### config.mk
export PLATFORM = ihp-sg13g2
export DESIGN_NAME = prbs_sat_counter
export DESIGN_NICKNAME = d
export VERILOG_FILES = /design/src/rtl/prbs_sat_counter.sv
export SDC_FILE = /design/constraint.sdc
export NUM_CORES = 1
export LEC_CHECK = 0
export BUFFER_PORTS_ARGS = -buffer_cell sg13g2_buf_2
export CORE_AREA = 17 17 80 83
export DETAILED_ROUTE_END_ITERATION = 6
export DIE_AREA = 0 0 97 100
export SLEW_MARGIN = 10
export SYNTH_ARGS = -nofsm -noshare
export SYNTH_HDL_FRONTEND = slang
export SYNTH_SLANG_ARGS = --single-unit
### constraint.sdc
create_clock -name clk -period 2.05 [get_ports clk]
set_input_delay 0.1025 -clock clk [delete_from_list [all_inputs] [get_ports clk]]
set_output_delay 0.1025 -clock clk [all_outputs]
set_load 0.005 [all_outputs]
### src/rtl/prbs_sat_counter.sv
// prbs_sat_counter: parameterised-width up counter that sticks at
// all-ones. A synchronous clear wins over a simultaneous increment.
module prbs_sat_counter #(
  parameter int W = 16
) (
  input  logic         clk,
  input  logic         rst,
  input  logic         inc,
  input  logic         clr,
  output logic [W-1:0] count
);

  // Count up on inc, hold at all-ones, clear has priority
  always_ff @(posedge clk or posedge rst) begin
    if (rst) begin
      count <= '0;
    end else if (clr) begin
      count <= '0;
    end else if (inc && (count != {W{1'b1}})) begin
      count <= count + W'(1);
    end
  end

endmodule

==> results of run 1 <==
[metrics by stage]
stage                     total power, uW  area [um^2]  utilization, %  hold slack [ps]
after detailed placement            450.3         1742           46.15            313.7
final                               558.9         1787           47.36            128.5
after floorplan                     441.0         1562               -            213.3
after global routing                577.1         1787           47.36            145.4
after global placement              449.6         1742           46.15            315.6
after CTS                           563.6         1787           47.36            122.8
[layout by cell type, fill, tap and decap left out]
cell type and instances:
a21oi_1 12, a221oi_1 1, and3_1 2, and4_1 3, buf_1 4, buf_2 24
dfrbpq_1 16, inv_1 7, mux2_1 3, nand2_1 5, nand3_1 5, nand3b_1 1
nand4_1 5, nor2_1 10, nor2b_1 4, nor3_1 15, nor4_2 2, o21ai_1 2
or4_2 1
[critical path: cells and delay by family (launching register included)]
family,cells,cell delay (ps)
and+or+nand+nor,3,700
DFF,1,260
AOI/OAI and AO/OA,1,170
[cell families after synthesis]
| logic type | synth area share, % |
|---|---|
| AO/OA/AOI/OAI | 9.059 |
| buffers and inverters | 3.833 |
| AND/OR/NAND/NOR | 33.45 |
| flip-flops | 50.17 |
| multiplexers | 3.484 |
[synth_stat cells, drive strengths merged]
cell type and n:
or4 1, nor3 15, o21ai 2, and3 2
a21oi 12, inv 7, nand4 5, a221oi 1
nand2 5, mux2 3, nand3b 1, and4 3
nor2 10, nor4 2, dfrbpq 16, buf 3
nand3 5, nor2b 4
[final timing paths]
check,startpoint,end,slack (ps),cells past startpoint
max,count[2]$_DFFE_PP0P_,count[14]$_DFFE_PP0P_,780,4
min,inc,count[0]$_DFFE_PP0P_,130,3
max reg2reg,count[2]$_DFFE_PP0P_,count[14]$_DFFE_PP0P_,780,4
min reg2reg,count[15]$_DFFE_PP0P_,count[15]$_DFFE_PP0P_,340,2
max in group asynchronous,rst,count[8]$_DFFE_PP0P_,1650,3
min in group asynchronous,rst,count[14]$_DFFE_PP0P_,370,3
[routing by layer]
layer | track usage, % | vias to the layer above | share of wire (%)
Metal1 | - | 416 | -
Metal2 | 12.47 | 323 | 56
Metal3 | 6.760 | 16 | 41
Metal4 | 0 | 0 | 3.1
Metal5 | 0 | - | 0
[power groups by stage]
stage	sequential [uW]	combinational, uW	clock (uW)
final	427	16.8	115
after global routing	426	19.8	131
after CTS	426	17.6	120
after detailed placement	433	17.5	0
after global placement	433	17.0	0
after floorplan	432	8.82	0
[area by class of cell]
class | instances | area [um^2]
Fill cell | 240 | 1987
Sequential cell | 16 | 783.8
Multi-Input combinational cell | 71 | 718.5
Timing Repair Buffer | 23 | 201.4
Clock buffer | 5 | 45.36
Inverter | 7 | 38.10
==> impl_results.md, run 1 <==
* WL/cell at 22.56 um
* Final period util at approximately 62%
* Area of the mapped netlist at 1562 um^2
* Final setup TNS at 0 ps
* CP required at 2090 ps
* Worst setup EP type: flop
* Initial antenna violation count at 0
* CP Max Fanout at 8
* Non-filler cells, final at roughly 120
* Minimum clock period at between 1000 and 1500 ps
* Max_slew headroom at 88.57%
* Total leakage power at 0.1264 uW
* Internal Dissipation at 477.6 uW
* Startpoint types: flop
* Synth area leaders: dfrbpq_1, nor3_1, a21oi_1, nor2_1, nand4_1
* First-pass GRT wire length at 4600 um
* Max-Cap Viols at 0
* Largest net degree at the start of global routing at 9
* Die footprint at ~9700 um^2
* Routed WL at 2752 um
* Final setup viols at 0
* Netlist cell types at 18
* Post-Syn Nets at 101
* GRT Overall Usage at 4.591%
* CTS root buffer: buf_2
* Post-CTS setup buffers at 0
* CTS tree: built
* CTS buffer count at 5
* Overflow after GRT at 0
* Initial Util at 41.39%
* Synth warn at 1
* Top-area cell type share of the netlist area at about half
* Cells after DPL at approximately 120
* Largest registers: count x16
* # Taps at 0
* Clock Skew at a little under 3 ps
* Fraction of layout cells with a size suffix above 1 at between 20 and 25%
* Crit path DAT at 1310 ps
* Setup ws final at 782.1 ps
* Metal4 Wirelength at 85 um
* H-tree Lvls at 2
* Nets at approximately 130
* Metal2 wire length at 1533 um
* Switch Pwr at 81.25 uW
* Clock Tree Buf Depth at 2
* Die H at 100 um
* Worst slew pin tran at approximately 290 ps
* Largest register by flop count: count
* Gate Count Post-Synth at 97
* Drt initial violations at 72
* Sw Share at 14.54%
* Antenna cells at 0
* Area delta synth->final at 14.40%
* Peak VDD IR at 3868 uV
* Crit path largest cell delay at 290 ps
* Max reg flops at 16
* Antenna Nets Post-Route at 0
* DRC Markers at 0
* Fmax at 0.7887 GHz
* Number of core rows at 16
* Clk network pwr share at 20.6%
* Yosys top cell by area: dfrbpq_1
* Unrepaired setup endpoints after global routing: no
* Drt first pass iters at 4
* HP Class: input pin to flop
* Final hold vios at 0
* Post-CTS Resized at 0
* Combinational share of power at under 10%
* Synth Register Bits at 16
* Gpl congestion at 0.4777
* Max-fanout violation count at 0
* Register area share after synthesis at 50.17%
* Clock slew at reported path FFs at 50 ps
* Crit-path cells: nand4_1 > nor4_2 > nand3_1 > a221oi_1
* Io pins at 20
* Status: completed
* Slowest library cell on the worst path: nor4_2
* Vias at 755
* Crit Path Class: flop to flop
* Hold_buf cts at 0
* Clock Latency Late Sink at 180 ps
* Syn Area/Cell at 16.11 um^2
* DPL Wire Length at around 2100 um
* Fin. max-slew vios at 0
* Total core area at 3774 um^2
* Num Clock Sinks at 16
* Port Buffers at 19
* Number of global-route vias before repair at 786
* Power Density at 312.8 nW/um^2
* Die span in x at 97 um
* Vias per inst at 6.189
* Reg power frac at 76.3%
* Metal3 WL at 1133 um
* Pre-CTS WS at 798.8 ps
Power figures use the tool's default switching activity.
==> inputs of run 2 (changes only) <==
==> constraint.sdc (replaced) <==
create_clock -name clk -period 1.3 [get_ports clk]
set_input_delay 0.065 -clock clk [delete_from_list [all_inputs] [get_ports clk]]
set_output_delay 0.065 -clock clk [all_outputs]
set_load 0.005 [all_outputs]
==> run 2 against run 1 <==
- critical path depth up 1
- register-to-register slack worse by 660 ps
- hold slack got worse by 42 ps
- flip-flop and latch count is the same
- utilization increased by 1.6 points
- critical path type unchanged
- largest cell class unchanged
- highest routed layer unchanged
==> impl_results.md, run 2 (synthesized netlist as in run 1, its figures left out) <==
* Hold_buf cts at 0
* Max-Cap Viols at 0
* Initial antenna violation count at 0
* Largest register by flop count: count
* Final hold slack at 86.17 ps
* Worst setup EP type: flop
* Final period util at between 90% and 100%
* HP Class: input pin to flop
* Crit-path cells: nand4_1 > buf_2 > nor4_2 > nand3_1 > a221oi_1
* Unrepaired setup endpoints after global routing: no
* Total core area at ~3800 um^2
* Num Clock Sinks at 16
* Nets at 136
* WL/cell at 21.68 um
* DP Area at 1771 um^2
* Number of core rows at 16
* Final hold vios at 0
* Setup ws final at 126.7 ps
* Most common cell after layout, fill and taps aside: buf_2
* Post-CTS Resized at 0
* Largest registers: count x16
* Power Density at about 480 nW/um^2
* DPL Wire Length at 2175 um
* Die footprint at approximately 9700 um^2
* Cells after DPL at 121
* Routed WL at ~2800 um
* Worst reg2reg setup slack at 130 ps
* Largest net degree at the start of global routing at 9
* Most frequent cells in the layout: buf_2, dfrbpq_1, nor3_1
* Crit Path Class: flop to flop
* Clock Skew at ~5.2 ps
* # Taps at 0
* Fraction of layout cells with a size suffix above 1 at ~22%
* Port Buffers at 19
* Status: completed
* Antenna cells at 0
* CP top delay family: simple AND/OR/NAND/NOR gates
* Max reg flops at 16
* GRT Overall Usage at 4.591%
* H-tree Lvls at 2
* Pre-CTS WS at 132.1 ps
* Worst slew pin tran at 246.3 ps
* First-pass GRT wire length at 4658 um
* Minimum clock period at 1173 ps
* Total leakage power at 0.1250 uW
* Peak VDD IR at 2676 uV
* CP bufs+invs at 1
* CP Max Fanout at 8
* Initial Util at 41.39%
* Drt initial violations at 88
* Die span in x at 97 um
* Max-fanout violation count at 0
* Io pins at 20
* Crit path DAT at 1230 ps
* Non-filler cells, final at 130
* CTS tree: built
* Crit path largest cell delay at 260 ps
* Final setup TNS at 0 ps
* Antenna Nets Post-Route at 0
* Startpoint types: flop
* Gpl congestion at ~0.47
* Vias per inst at a little over 6
* Die H at 100 um
* Slowest library cell on the worst path: dfrbpq_1
* Max_slew headroom at 90.18%
* CP required at 1350 ps
* Vias at 803
* Clock Tree Buf Depth at 2
* Fmax at 0.8523 GHz
* Number of global-route vias before repair at 788
* Overflow after GRT at 0
* Fin. max-slew vios at 0
* Area delta synth->final at 18.35%
* Post-CTS setup buffers at 0
* Clock Latency Late Sink at ~190 ps
* Drt first pass iters at 4
* DRC Markers at 0
* Finished Cell Area at roughly 1800 um^2
* Clock slew at reported path FFs at 50 ps
* CTS buffer count at 5
* Final setup viols at 0
* CTS root buffer: buf_2
## run 2: cell count changes in the layout (fill, tap and decap cells not counted)
cell / previous run / this run
buf_1: 4 / 10
buf_2: 24 / 26
## run 2: final timing paths
check,start,to,cells past startpoint
max in group asynchronous,rst,count[8]$_DFFE_PP0P_,3
min in group asynchronous,rst,count[1]$_DFFE_PP0P_,3
max,count[2]$_DFFE_PP0P_,count[14]$_DFFE_PP0P_,5
min reg2reg,count[15]$_DFFE_PP0P_,count[15]$_DFFE_PP0P_,2
min,inc,count[0]$_DFFE_PP0P_,3
max reg2reg,count[2]$_DFFE_PP0P_,count[14]$_DFFE_PP0P_,5
## run 2: worst register-to-register path: stages (launching register included)
cell and delay (ps):
dfrbpq_1 260, nand4_1 150, buf_2 120, nor4_2 230
nand3_1 130, a221oi_1 150
## run 2: metrics by stage
stage                     util, %  total power, uW
after floorplan                 -            695.3
after global placement      46.92            708.4
after detailed placement    46.92            709.1
after CTS                   48.13            885.6
after global routing        48.99            912.1
final                       48.99            881.7
## run 2: final cells by class
cell class              count  area [um^2]
clock buffers               5        45.36
fillers                   229         1925
inverters                   7        38.10
multi-input cells          71        718.5
flip-flops and latches     16        783.8
repair buffers             31        263.1
## run 2: layer usage
metal   global-route usage [%]  routed length [um]  up-vias
Metal1                       -                   -      432
Metal2                   12.36                1567      361
Metal3                   6.836                1211       10
Metal4                       0                  39        0
Metal5                       0                   0        -
## run 2: report_power, final
part / total (uW) / switching [uW] / internal (uW)
registers: 673 / 4.89 / 668
logic: 26.1 / 16.8 / 9.30
clock network: 183 / 107 / 75.9
==> inputs of run 3 (changes only) <==
--- a/config.mk
+++ b/config.mk
@@ -6,9 +6,9 @@
 export NUM_CORES = 1
 export LEC_CHECK = 0
 export BUFFER_PORTS_ARGS = -buffer_cell sg13g2_buf_2
-export CORE_AREA = 17 17 80 83
+export CORE_MARGIN = 17
+export CORE_UTILIZATION = 30
 export DETAILED_ROUTE_END_ITERATION = 6
-export DIE_AREA = 0 0 97 100
 export SLEW_MARGIN = 10
 export SYNTH_ARGS = -nofsm -noshare
 export SYNTH_HDL_FRONTEND = slang
==> run 3 against run 2 <==
- cell count is 1.5% lower
- critical path depth is 1 lower
- cell area up 0.59%
- count of clock-buffer cells in the layout stayed put
- global-route usage shrank 0.58 points
- wire length up 5.2%
- largest power group unchanged
==> impl_results.md, run 3 (synthesized netlist as in run 1, its figures left out) <==
* Status: completed
* Minimum clock period at 1196 ps
* Most frequent cells in the layout: buf_2, dfrbpq_1, nor3_1
* Fmax at 0.8359 GHz
* Final period util at 92.03%
* Power Density at 514.9 nW/um^2
* CP Max Fanout at 8
* Unrepaired setup endpoints after global routing: no
* Worst slew pin tran at 259.7 ps
* Initial antenna violation count at 0
* Metal3 WL at 1267 um
* Most common cell after layout, fill and taps aside: buf_2
* Die H at 106.2 um
* Clock Skew at 4.626 ps
* CTS tree: built
* Area delta synth->final at 19.05%
* Max-fanout violation count at 0
* Drt first pass iters at 4
* Metal4 Wirelength at 75 um
* Overflow after GRT at 0
* Largest registers: count x16
* Final hold slack at approximately 92 ps
* Nets at 134
* Worst setup EP type: flop
* Final setup viols at 0
* Vias per inst at between 6 and 7
* Crit Reg-Reg Endpoint: count[14]$_DFFE_PP0P_
* Fillers at 327
* Clock slew at reported path FFs at ~40 ps
* DRC Markers at 0
* Max_slew headroom at 89.64%
* Initial Util at between 30% and 40%
* Number of core rows at 18
* Worst Reg-to-Reg Cells at 4
* Fin. max-slew vios at 0
* CTS root buffer: buf_4
* Critical path startpoint: count[2]$_DFFE_PP0P_
* Routed WL at 2964 um
* Metal2 wire length at 1621 um
* Largest net degree at the start of global routing at 9
* Peak VDD IR at 1699 uV
* Crit path DAT at 1240 ps
* Io pins at 20
* Tot Pwr at 957.6 uW
* Final setup TNS at 0 ps
* Port Buffers at 19
* Fraction of layout cells with a size suffix above 1 at 21.88%
* Total core area at slightly below 5000 um^2
* Final hold vios at 0
* Largest register by flop count: count
* Crit Path Class: flop to flop
* Max-Cap Viols at 0
* First-pass GRT wire length at 4780 um
* Clock Tree Buf Depth at 2
* Drt initial violations at 41
* H-tree Lvls at 2
* # Taps at 0
* Hold Path End: count[0]$_DFFE_PP0P_
* Startpoint types: flop
* Gpl congestion at 0.4536
* Min-Delay Path Depth at 3
* DPL Wire Length at 2248 um
* Max reg flops at 16
* HP Class: input pin to flop
* Total leakage power at roughly 0.19 uW
* CTS buffer count at 5
* Die span in x at 106.2 um
* Clock Latency Late Sink at 180 ps
* Antenna Nets Post-Route at 0
* Worst reg2reg setup slack at 100 ps
* Antenna cells at 0
* Die footprint at 11270 um^2
* WL/cell at roughly 23 um
* CP required at 1340 ps
* Num Clock Sinks at 16
* GRT Overall Usage at 4.011%
* Worst reg2reg path startpoint: count[2]$_DFFE_PP0P_
* Hold_sp: inc
* Number of global-route vias before repair at a little under 800
* Vias at 789
run 3: per-stage QoR:
| step | setup slack, ps | cells | util (%) | cell area [um^2] |
|---|---|---|---|---|
| floorplan | 240.5 | 97 | - | 1562 |
| global placement | 159.4 | 120 | 36.24 | 1764 |
| detailed placement | 115.8 | 120 | 36.24 | 1764 |
| CTS | 104.8 | 125 | 37.73 | 1836 |
| global route | 1.808 | 128 | 38.22 | 1860 |
| finish | 103.6 | 128 | 38.22 | 1860 |
run 3: worst max-delay path by stage:
stage | to | cells past startpoint
2_1_floorplan | count[9]$_DFFE_PP0P_ | 5
3_3_place_gp | count[2]$_DFFE_PP0P_ | 4
3_5_place_dp | count[2]$_DFFE_PP0P_ | 4
4_1_cts | count[2]$_DFFE_PP0P_ | 4
5_1_grt | count[14]$_DFFE_PP0P_ | 4
6_report | count[14]$_DFFE_PP0P_ | 4
run 3: worst max-delay path, stage by stage, from the launching register on:
cell and delay, ps:
dfrbpq_1 240, nand4_1 240, nor4_2 280, nand3_1 140, a221oi_1 160
run 3: timing repair:
| item | in CTS | in global routing |
|---|---|---|
| hold buffers | 0 | 0 |
| setup buffers | 0 | 3 |
| endpoints found under the setup margin | 0 | 4 |
| gates resized for setup | 0 | 0 |
run 3: layer usage:
layer   global-route usage (%)  up-vias  part of all wire [%]
Metal3                   6.166       17                    43
Metal1                       -      426                     -
Metal4                       0        0                   2.5
Metal5                       0        -                     0
Metal2                   10.39      346                    55
run 3: layout make-up:
| type | instances | area [um^2] | share of cell area (%) |
|---|---|---|---|
| inverters | 7 | 38.10 | 2.049 |
| flip-flops and latches | 16 | 783.8 | 42.15 |
| clock buffers | 5 | 72.58 | 3.902 |
| repair buffers | 29 | 246.8 | 13.27 |
| multi-input cells | 71 | 718.5 | 38.63 |
run 3: power breakdown:
group          internal, uW  switching (uW)
Clock                   141             115
Sequential              670            4.76
Combinational          9.32            17.7
